### config.mk
export PLATFORM = asap7
export DESIGN_NAME = stall_ctrl
export DESIGN_NICKNAME = d
export VERILOG_FILES = /design/src/rtl/stall_ctrl.sv
export SDC_FILE = /design/constraint.sdc
export NUM_CORES = 1
export LEC_CHECK = 0
export BUFFER_PORTS_ARGS = -buffer_cell BUFx2_ASAP7_75t_R
export CORE_MARGIN = 1.2
export CORE_UTILIZATION = 50
export CORNER = WC
export DETAILED_ROUTE_END_ITERATION = 12
export GPL_TIMING_DRIVEN = 0
export PLACE_DENSITY = 0.76
export SLEW_MARGIN = 10
export SYNTH_ARGS = -nofsm -noshare
export SYNTH_HDL_FRONTEND = slang
export SYNTH_SLANG_ARGS = --single-unit
### constraint.sdc
# times in ps, capacitances in fF
create_clock -name clk -period 1330 [get_ports clk]
set_clock_uncertainty 5 [all_clocks]
set_input_delay 266 -clock clk [delete_from_list [all_inputs] [get_ports clk]]
set_output_delay 266 -clock clk [all_outputs]
set_load 3 [all_outputs]
### src/rtl/stall_ctrl.sv
// Pipeline interlock: detects operand hazards and HI/LO busy conflicts, stalls the
// front end, tracks the mult/div busy window and counts stall cycles since reset.
module stall_ctrl #(
  parameter int unsigned MULT_CYC = 5,
  parameter int unsigned DIV_CYC  = 10
) (
  input  logic        clk,
  input  logic        reset,
  input  logic [4:0]  IDRs,
  input  logic [4:0]  IDRt,
  input  logic        IDUseRs,
  input  logic        IDUseRt,
  input  logic [1:0]  IDTuseRs,
  input  logic [1:0]  IDTuseRt,
  input  logic        IDIsMD,
  input  logic [4:0]  EXRegDst,
  input  logic [4:0]  MEMRegDst,
  input  logic [1:0]  EXTnew,
  input  logic [1:0]  MEMTnew,
  input  logic        EXStart,
  input  logic        EXIsDiv,
  input  logic        Req,
  output logic        Stall,
  output logic        PCEn,
  output logic        IFIDEn,
  output logic        IDEXClr,
  output logic        MDBusy,
  output logic [31:0] StallCnt
);

  localparam logic [3:0] MultLd = 4'(MULT_CYC);
  localparam logic [3:0] DivLd  = 4'(DIV_CYC);

  typedef enum logic {StIdle, StBusy} state_e;

  state_e      state_q, state_d;
  logic [3:0]  count_q, count_d;
  logic [31:0] stall_cnt_q, stall_cnt_d;
  logic        rs_haz, rt_haz, md_haz;

  // A source is hazardous when its producer is not forwardable before the
  // consumer needs it; $0 is hardwired and never waits on anything.
  always_comb begin
    rs_haz = IDUseRs && (IDRs != 5'd0) &&
             (((IDRs == EXRegDst) && (EXTnew > IDTuseRs)) ||
              ((IDRs == MEMRegDst) && (MEMTnew > IDTuseRs)));
    rt_haz = IDUseRt && (IDRt != 5'd0) &&
             (((IDRt == EXRegDst) && (EXTnew > IDTuseRt)) ||
              ((IDRt == MEMRegDst) && (MEMTnew > IDTuseRt)));
    md_haz = IDIsMD && (EXStart || MDBusy);
  end

  always_comb begin
    MDBusy   = (count_q != 4'd0);
    Stall    = (rs_haz || rt_haz || md_haz) && !Req;
    PCEn     = !Stall;
    IFIDEn   = !Stall;
    IDEXClr  = Stall || Req;
    StallCnt = stall_cnt_q;
  end

  // A start that coincides with a flush is squashed; a start while busy is ignored.
  always_comb begin
    state_d = state_q;
    count_d = count_q;
    unique case (state_q)
      StIdle: begin
        if (EXStart && !Req) begin
          count_d = EXIsDiv ? DivLd : MultLd;
          state_d = (count_d != 4'd0) ? StBusy : StIdle;
        end
      end
      StBusy: begin
        count_d = count_q - 4'd1;
        if (count_q == 4'd1) state_d = StIdle;
      end
      default: begin
        state_d = StIdle;
        count_d = 4'd0;
      end
    endcase
  end

  always_comb begin
    stall_cnt_d = stall_cnt_q;
    if (Stall && (stall_cnt_q != 32'hFFFF_FFFF)) stall_cnt_d = stall_cnt_q + 32'd1;
  end

  always_ff @(posedge clk) begin
    if (reset) begin
      state_q     <= StIdle;
      count_q     <= 4'd0;
      stall_cnt_q <= 32'd0;
    end else begin
      state_q     <= state_d;
      count_q     <= count_d;
      stall_cnt_q <= stall_cnt_d;
    end
  end

endmodule

==> key figures, run 1 <==
Outcome
  – Status: finished, final reports clean

STA
  – Slew Limit Fails: 0
  – Final Cycle Share: 78.7%
  – Final worst slack: 284 ps
  – Hold_ws: 83.5 ps
  – Worst-margin pin slew: 121 ps
  – Slew headroom: 62.2%
  – # setup viols final: 0
  – RSZ-0062 raised after global routing: no
  – Hold Fails Final Rpt: 0
  – Tmin final: 1046 ps
  – Max Freq: 0.956 GHz
  – Setup TNS: 0 ps

Pwr
  – Peak supply drop: 0.000457 V
  – Leakage: 571 nW
  – P per Cell Area: 1190 nW/um^2
  – Pwr Total: 53.0 uW

Routing
  – WL M4: 95 um
  – Routed M2 length: 298 um
  – Post-route ant nets: 0
  – Wire length per cell: 1.79 um
  – DR pass1 iterations: 4
  – DRT iter0 DRCs: 32
  – Detail-routed via count per cell: 6.89
  – Total wire length: 803 um
  – Drc violations: 0
  – Vias: 3095
  – WL M3: 374 um

Final layout
  – Commonest non-fill, non-tap cell in the layout: BUFx2
  – Fillers: 433
  – Most frequent cells in the layout: BUFx2 (99), INVx1 (49), DFFHQNx1 (37)
  – Synthesis-to-finish area growth: 20.8%
  – Final non-filler cell total: 449
  – NumNets Final: 422
  – N_diodes: 0
  – Share of cells above drive strength 1: 43.4%

Global routing
  – Grt total ovfl: 0
  – Tot GR Track Use: 8.14%
  – Pin count of the biggest net entering global routing: 12
  – Vias in the first global route: 2919
  – First-pass GRT wire length: 1320 um

Synth
  – Synth top area share: 29.2%
  – Post-Syn Instances: 307
  – YS warnings: 1
  – Yosys reg bits: 37
  – Post-Syn Nets: 343
  – Synth Cell Area: 37.0 um^2
  – Mean area per synthesized cell: 0.121 um^2
  – Sequential share of the synthesized area: 29.2%
  – Top cell type by total area after synthesis: DFFHQNx1
  – Count of cell types in the netlist: 32
  – Most area-consuming cells after synthesis: DFFHQNx1 (29%), XNOR2x2 (7.8%), INVx1 (5.8%), OA211x2 (5.4%), OR4x1 (5.2%)

Critical path
  – Crit Path Max Fanout: 11
  – WS Path Type: input pin to output port
  – Worst Setup End Kind: output port
  – Arr. time, crit path: 775 ps
  – Worst Path Required: 1059 ps
  – Setup crit start kind: input pin

Clocking
  – CTS tree: built
  – Reg clk slew, reported paths: 55 ps
  – Post-CTS setup buffer count: 0
  – Clock sink count: 37
  – Clk buf depth: 2
  – Root buf cell: BUFx2
  – Hold Buf Count CTS: 0
  – Worst skew pair latency: 81 ps
  – Deepest level of the CTS H-tree: 2
  – Post-CTS sizing: 0
  – Total CTS buffers: 5

Die
  – Die Ht: 11.0 um
  – # IOs: 73
  – Die area: 121 um^2
  – Num rows: 31
  – Starting density of the core: 51.8%
  – Die W: 11.0 um
  – Core footprint: 71.4 um^2

Place
  – Setup WS pre-CTS: 281 ps
  – IO Port Bufs: 72
  – Cell Count Post-Placement: 441
  – Final GP Congestion: 0.556
  – Post-detail-place hpwl: 638 um

Worst hold path
  – Worst min path class: flip-flop to flip-flop

Run
  – Max_cap viols: 0
-- cells in the mapped netlist --
cell type and instances:
AND4x1 6, MAJx2 1, AO31x2 1, OR4x1 19, DFFHQNx1 37, OA21x2 7
BUFx3 3, AO21x1 12, AND2x2 9, NOR2x1 17, OR2x2 7, NAND3x1 1
OA222x2 1, BUFx6f 2, NOR3x1 2, AND2x4 1, NAND2x1 7, OR5x1 8
AOI22x1 1, AO22x1 4, XNOR2x2 18, BUFx2 21, AOI211x1 5, AND3x1 8
AO221x1 1, AND5x1 5, INVx1 49, OA211x2 17, OR3x1 18, AOI221x1 5
OAI21x1 9, AOI21x1 5
-- per-stage QoR --
stage                     cell area, um^2  util [%]
final                                44.7      62.6
after CTS                            44.7      62.6
after global routing                 44.7      62.6
after floorplan                      37.0         -
after global placement               44.1      61.7
after detailed placement             44.1      61.7
-- worst max-delay path: stages --
cell and delay, ps:
BUFx2 32, AND2x2 33, OA222x2 44, OA211x2 52
AO22x1 47, AOI221x1 65, BUFx2 83, BUFx2 74
BUFx2 42, BUFx2 34
-- cells by family (layout without fill, tap and decap cells) --
family                   Yosys count  after routing  synth area share (%)
AND/OR/NAND/NOR                  108            108                  28.3
flip-flops                        37             37                  29.2
buffers and inverters             75            155                  11.4
AO/OA/AOI/OAI                     68             68                  23.0
adder cells (fa/ha/maj)            1              1                 0.355
XOR/XNOR                          18             18                  7.80
-- metal layers --
layer / global-route usage (%) / up-vias / part of all wire, %
M7: 0 / - / 0
M6: 0 / 0 / 0
M5: 2.66 / 0 / 4.4
M4: 3.45 / 44 / 12
M3: 15.5 / 205 / 47
M2: 18.1 / 1613 / 37
M1: - / 1233 / -
-- sequential cells by signal, summed over array words and instances (netlist names) --
name	flops
state_q	1
count_q	4
StallCnt	32
-- power breakdown --
| part | total [mW] | switching (mW) | internal (mW) |
|---|---|---|---|
| Combinational | 0.0123 | 0.00566 | 0.00620 |
| Sequential | 0.0269 | 0.000455 | 0.0263 |
| Clock | 0.0138 | 0.00890 | 0.00490 |
| Total | 0.0530 | 0.0150 | 0.0374 |
-- path summary, 6_finish.rpt --
check                                                from                        end  slack, ps  cells past startpoint
worst max-delay path                              IDRs[0]                       PCEn        284                     10
worst max register to register   StallCnt[7]$_SDFFE_PP0P_   StallCnt[2]$_SDFFE_PP0P_        694                      9
worst min-delay path            StallCnt[28]$_SDFFE_PP0P_  StallCnt[28]$_SDFFE_PP0P_         84                      1
worst min register to register  StallCnt[28]$_SDFFE_PP0P_  StallCnt[28]$_SDFFE_PP0P_         84                      1
-- cell type report --
type	instances	area [um^2]	area share, %
inverters	49	2.14	4.80
well taps	62	1.81	4.05
clock inverters	1	0.0729	0.163
flip-flops and latches	37	10.8	24.1
multi-input cells	195	22.0	49.2
repair buffers	72	5.25	11.7
plain buffers	26	2.08	4.67
clock buffers	7	0.554	1.24
No activity file was read; power rests on OpenSTA's default activity.
==> inputs of run 2 (changes only) <==
--- a/config.mk
+++ b/config.mk
@@ -5,13 +5,14 @@
 export SDC_FILE = /design/constraint.sdc
 export NUM_CORES = 1
 export LEC_CHECK = 0
+export ABC_AREA = 1
 export BUFFER_PORTS_ARGS = -buffer_cell BUFx2_ASAP7_75t_R
 export CORE_MARGIN = 1.2
 export CORE_UTILIZATION = 50
 export CORNER = WC
 export DETAILED_ROUTE_END_ITERATION = 12
 export GPL_TIMING_DRIVEN = 0
-export PLACE_DENSITY = 0.76
+export PLACE_DENSITY = 0.77
 export SLEW_MARGIN = 10
 export SYNTH_ARGS = -nofsm -noshare
 export SYNTH_HDL_FRONTEND = slang
==> constraint.sdc (replaced) <==
# times in ps, capacitances in fF
create_clock -name clk -period 900 [get_ports clk]
set_clock_uncertainty 5 [all_clocks]
set_input_delay 180 -clock clk [delete_from_list [all_inputs] [get_ports clk]]
set_output_delay 180 -clock clk [all_outputs]
set_load 3 [all_outputs]
==> key figures, run 2 <==
STA
  – Slew headroom: 54.6%
  – RSZ-0062 raised after global routing: no
  – Final Cycle Share: 81.0%
  – Setup TNS: 0 ps
  – # setup viols final: 0
  – Hold Fails Final Rpt: 0
  – Worst-margin pin slew: 145 ps
  – Tmin final: 729 ps
  – Max Freq: 1.37 GHz
  – Slew Limit Fails: 0

Clocking
  – CTS tree: built
  – Root buf cell: BUFx2
  – Post-CTS setup buffer count: 0
  – Hold Buf Count CTS: 0
  – Post-CTS sizing: 0
  – Clock sink count: 37
  – Total CTS buffers: 5
  – Clk buf depth: 2
  – Deepest level of the CTS H-tree: 2
  – Worst skew pair latency: 83 ps
  – Reg clk slew, reported paths: 60 ps

Worst hold path
  – Worst min path class: flip-flop to flip-flop

Global routing
  – Pin count of the biggest net entering global routing: 12
  – Vias in the first global route: 3370
  – First-pass GRT wire length: 1500 um
  – Grt total ovfl: 0
  – Tot GR Track Use: 7.40%

Critical path
  – Worst Path Required: 715 ps
  – Most frequent CP cell: NAND2x1
  – Worst Setup End Kind: output port
  – WS Path Type: input pin to output port
  – Arr. time, crit path: 544 ps
  – Delay-heaviest family, CP: buffers and inverters
  – Crit path buffers/inverters: 4
  – Setup crit start kind: input pin
  – CP cell instances: BUFx2, INVx1, NAND2x1, NAND2x1, NOR2x1, NAND2x1, NAND2x1, AOI21x1, AOI21x1, BUFx6f, BUFx2
  – Crit Path Max Fanout: 10
  – Critical path's slowest cell: AOI21x1
  – Critical Path Max Stage Delay: 73 ps

Die
  – Die W: 12.4 um
  – Die Ht: 12.4 um
  – Die area: 154 um^2
  – Num rows: 36
  – Starting density of the core: 51.8%
  – Core footprint: 96.6 um^2
  – # IOs: 73

Synth
  – Ys flop type: DFFHQNx1
  – Yosys reg bits: 37
  – Count of cell types in the netlist: 37
  – Post-Syn Instances: 395
  – Sequential share of the synthesized area: 21.6%
  – Synth Cell Area: 50.0 um^2
  – YS warnings: 1
  – Synth async-reset ratio: 0%
  – Most area-consuming cells after synthesis: DFFHQNx1 (22%), XOR2x2 (9.6%), NAND3x1 (9.0%), AOI21x1 (8.6%), OAI21x1 (8.4%)
  – Most common cell in the netlist: INVx1
  – Top cell type by total area after synthesis: DFFHQNx1
  – Synth top cells by count: INVx1 (59), NOR2x1 (44), AOI21x1 (37), DFFHQNx1 (37), OAI21x1 (36)
  – Synth top area share: 21.6%
  – Mean area per synthesized cell: 0.127 um^2
  – Post-Syn Nets: 431

Pwr
  – Clk pwr share: 24.0%
  – Leakage: 727 nW
  – P per Cell Area: 1500 nW/um^2
  – Sequential power share: 47.2%
  – Net switching power: 28.3 uW
  – Cell internal pwr: 57.5 uW
  – Peak supply drop: 0.000525 V
  – Comb pwr share: 28.8%
  – Switching Share: 32.7%

Final layout
  – Fin area: 57.9 um^2
  – N_diodes: 0
  – Commonest non-fill, non-tap cell in the layout: BUFx2
  – Fillers: 557
  – Share of cells above drive strength 1: 36.5%
  – Most frequent cells in the layout: BUFx2 (83), INVx1 (59), NOR2x1 (44)
  – NumNets Final: 509
  – Synthesis-to-finish area growth: 15.8%
  – Flip-flop count of the largest register after layout: 32

Routing
  – DRT iter0 DRCs: 52
  – Post-route ant nets: 0
  – DR pass1 iterations: 2
  – Drc violations: 0
  – Vias: 3433
  – Wire length per cell: 1.66 um
  – Detail-routed via count per cell: 6.29
  – Total wire length: 904 um

Place
  – IO Port Bufs: 71
  – Placed inst area: 57.3 um^2
  – Post-detail-place hpwl: 743 um
  – Final GP Congestion: 0.548

Run
  – Max_cap viols: 0

Outcome
  – Status: finished, final reports clean
## run 2: worst register-to-register path, stage delays in order (launching register included)
cell and delay (ps):
DFFHQNx1 119, NOR2x2 40, NAND2x2 33, NOR3x2 44
NAND3x2 51, NOR2x2 30, AND2x4 36, BUFx12f 34
CKINVDCx16 21, BUFx12f 34, NAND3x1 19, AOI21x1 20
## run 2: per-layer routing
layer | wire [um] | track usage (%) | vias to the layer above
M5 | 37 | 2.08 | 0
M1 | - | - | 1414
M6 | 0 | 0 | 0
M2 | 358 | 16.6 | 1827
M7 | 0 | 0 | -
M3 | 436 | 14.9 | 151
M4 | 72 | 2.54 | 41
## run 2: worst paths after layout
check / start / endpoint / slack [ps] / cells past startpoint
min reg2reg: StallCnt[22]$_SDFFE_PP0P_ / StallCnt[22]$_SDFFE_PP0P_ / 95 / 3
min: StallCnt[22]$_SDFFE_PP0P_ / StallCnt[22]$_SDFFE_PP0P_ / 95 / 3
max reg2reg: StallCnt[0]$_SDFFE_PP0P_ / StallCnt[4]$_SDFFE_PP0P_ / 387 / 11
max: EXTnew[1] / Stall / 171 / 11
## run 2: power groups by stage
| stage | clock (mW) | combinational (mW) | sequential (mW) |
|---|---|---|---|
| after floorplan | 0 | 0.0190 | 0.0423 |
| after global placement | 0 | 0.0248 | 0.0424 |
| after detailed placement | 0 | 0.0250 | 0.0425 |
| after CTS | 0.0208 | 0.0251 | 0.0408 |
| after global routing | 0.0222 | 0.0262 | 0.0409 |
| final | 0.0208 | 0.0249 | 0.0408 |
## run 2: kinds of logic after synthesis
family	count (synthesis)	synth area share (%)
simple gates	143	32.4
buf+inv	84	12.2
xor+xnor	36	11.6
compound gates	95	22.3
flops	37	21.6
## run 2: metrics by stage
stage | utilization, % | total power [mW] | hold slack (ps) | std cells | worst slack, ps
4_1_cts | 59.9 | 0.0867 | 95.0 | 546 | 167
6_report | 59.9 | 0.0865 | 94.8 | 546 | 171
5_1_grt | 59.9 | 0.0893 | 100 | 546 | 150
3_3_place_gp | 59.3 | 0.0673 | 95.5 | 538 | 173
3_5_place_dp | 59.3 | 0.0675 | 95.5 | 538 | 168
2_1_floorplan | - | 0.0613 | 101 | 395 | 266
## run 2: final cells by class
type	count	area, um^2	share of cell area, %
plain buffers	18	2.71	4.69
clock inverters	1	0.0729	0.126
multi-input cells	274	33.1	57.2
flip-flops and latches	37	10.8	18.6
repair buffers	71	5.18	8.94
clock buffers	7	0.554	0.957
inverters	66	3.40	5.87
well taps	72	2.10	3.63
==> inputs of run 3 (changes only) <==
--- a/config.mk
+++ b/config.mk
@@ -5,14 +5,14 @@
 export SDC_FILE = /design/constraint.sdc
 export NUM_CORES = 1
 export LEC_CHECK = 0
-export ABC_AREA = 1
+export ABC_AREA = 0
 export BUFFER_PORTS_ARGS = -buffer_cell BUFx2_ASAP7_75t_R
 export CORE_MARGIN = 1.2
-export CORE_UTILIZATION = 50
+export CORE_UTILIZATION = 49
 export CORNER = WC
 export DETAILED_ROUTE_END_ITERATION = 12
 export GPL_TIMING_DRIVEN = 0
-export PLACE_DENSITY = 0.77
+export PLACE_DENSITY = 0.78
 export SLEW_MARGIN = 10
 export SYNTH_ARGS = -nofsm -noshare
 export SYNTH_HDL_FRONTEND = slang
==> constraint.sdc (replaced) <==
# times in ps, capacitances in fF
create_clock -name clk -period 620 [get_ports clk]
set_clock_uncertainty 5 [all_clocks]
set_input_delay 124 -clock clk [delete_from_list [all_inputs] [get_ports clk]]
set_output_delay 124 -clock clk [all_outputs]
set_load 3 [all_outputs]
==> key figures, run 3 (synthesis gave the netlist of run 1 again) <==
Outcome
  – Status: finished, final reports clean

Global routing
  – First-pass GRT wire length: 1360 um
  – Grt total ovfl: 0
  – Tot GR Track Use: 8.36%
  – Vias in the first global route: 3005
  – Pin count of the biggest net entering global routing: 13

Critical path
  – Worst Path Required: 707 ps
  – Setup crit start kind: flip-flop
  – Worst Setup End Kind: flip-flop
  – Arr. time, crit path: 695 ps
  – WS Path Type: flip-flop to flip-flop
  – Crit Path Max Fanout: 9

Routing
  – Wire length per cell: 1.81 um
  – DRT iter0 DRCs: 61
  – Total wire length: 833 um
  – Drc violations: 0
  – Detail-routed via count per cell: 6.76
  – DR pass1 iterations: 3
  – Post-route ant nets: 0
  – Vias: 3108

Clocking
  – Reg clk slew, reported paths: 60 ps
  – Clock sink count: 37
  – Deepest level of the CTS H-tree: 2
  – Worst skew pair latency: 83 ps
  – Clk buf depth: 2
  – Root buf cell: BUFx2
  – CTS tree: built
  – Total CTS buffers: 5

Die
  – Die W: 11.1 um
  – Starting density of the core: 51.2%
  – Die area: 123 um^2
  – Die Ht: 11.1 um
  – Num rows: 31
  – Core footprint: 72.3 um^2
  – # IOs: 73

Final layout
  – NumNets Final: 433
  – Final non-filler cell total: 460
  – Commonest non-fill, non-tap cell in the layout: BUFx2
  – Synthesis-to-finish area growth: 25.5%
  – Fin area: 46.4 um^2
  – Flip-flop count of the largest register after layout: 32
  – Most frequent cells in the layout: BUFx2 (104), INVx1 (49), DFFHQNx1 (37)
  – Layout Utilization: 64.2%
  – Share of cells above drive strength 1: 46.2%
  – N_diodes: 0
  – Fillers: 417

Worst hold path
  – Worst min path class: input pin to flip-flop

Pwr
  – Pwr Total: 122 uW
  – P per Cell Area: 2620 nW/um^2
  – Leakage: 609 nW
  – Peak supply drop: 0.000960 V

Place
  – Final GP Congestion: 0.565
  – Post-detail-place hpwl: 650 um
  – Setup WS pre-CTS: -107 ps
  – IO Port Bufs: 72
  – Cell Count Post-Placement: 441
  – Placed inst area: 44.1 um^2

STA
  – # setup viols final: 0
  – Slew headroom: 70.0%
  – Hold_ws: 71.8 ps
  – Tmin final: 608 ps
  – Setup TNS: 0 ps
  – Hold Fails Final Rpt: 0
  – Final worst slack: 12.0 ps
  – Slew Limit Fails: 0
  – Final Cycle Share: 98.1%
  – Worst-margin pin slew: 95.9 ps
  – Max Freq: 1.64 GHz

Run
  – Max_cap viols: 0
==> run 3: changes by cell type in the layout (fill, tap and decap cells not counted), moves of 14 or more <==
| cell | delta |
|---|---|
| OA211x2 | +17 |
| OR3x1 | +14 |
| BUFx2 | +21 |
| NAND3x1 | -28 |
| AOI21x1 | -32 |
| OR4x1 | +17 |
| XOR2x2 | -30 |
| OAI21x1 | -27 |
| NOR2x1 | -27 |
| NAND2x1 | -18 |
==> run 3: per-layer routing <==
layer | routed length [um] | track usage, % | part of all wire, %
M2 | 307 | 17.9 | 37
M3 | 411 | 17.1 | 49
M4 | 84 | 3.37 | 10
M5 | 29 | 2.17 | 3.5
M6 | 0 | 0 | 0
M7 | 0 | 0 | 0
==> run 3: final timing paths <==
check	startpoint	to	slack, ps	cells past startpoint
hold / removal	reset	StallCnt[15]$_SDFFE_PP0P_	72	3
setup / recovery	StallCnt[6]$_SDFFE_PP0P_	StallCnt[1]$_SDFFE_PP0P_	12	9
setup reg to reg	StallCnt[6]$_SDFFE_PP0P_	StallCnt[1]$_SDFFE_PP0P_	12	9
hold reg to reg	StallCnt[28]$_SDFFE_PP0P_	StallCnt[28]$_SDFFE_PP0P_	82	1
==> run 3: area by class of cell <==
class	instances	area, um^2	share of cell area [%]
Buffer	23	2.00	4.30
Clock inverter	1	0.102	0.220
Sequential cell	37	10.8	23.2
Inverter	49	2.14	4.62
Multi-Input combinational cell	195	22.4	48.1
Clock buffer	7	0.685	1.48
Timing Repair Buffer	86	6.56	14.1
Tap cell	62	1.81	3.89
==> run 3: what timing repair did <==
| action | in CTS | in global routing |
|---|---|---|
| gates resized for setup | 16 | 3 |
| hold buffers | 0 | 0 |
| setup endpoints to repair | 10 | 14 |
| pin swaps | 3 | 5 |
| setup buffers | 11 | 3 |
==> run 3: critical path, stage by stage (launching register included) <==
cell and delay [ps]:
DFFHQNx1 110, OR5x1 68, OR5x1 105, OR4x2 99, OR3x1 55, BUFx6f 35
AND2x4 30, AO21x1 29, OA211x2 52, BUFx3 28
==> run 3: power breakdown <==
group          internal (mW)  leakage [nW]  total, mW  switching (mW)
clock network         0.0149          12.6     0.0354          0.0204
logic                 0.0155           502     0.0289          0.0130
registers             0.0565          94.1     0.0575        0.000952
total                 0.0869           609      0.122          0.0343
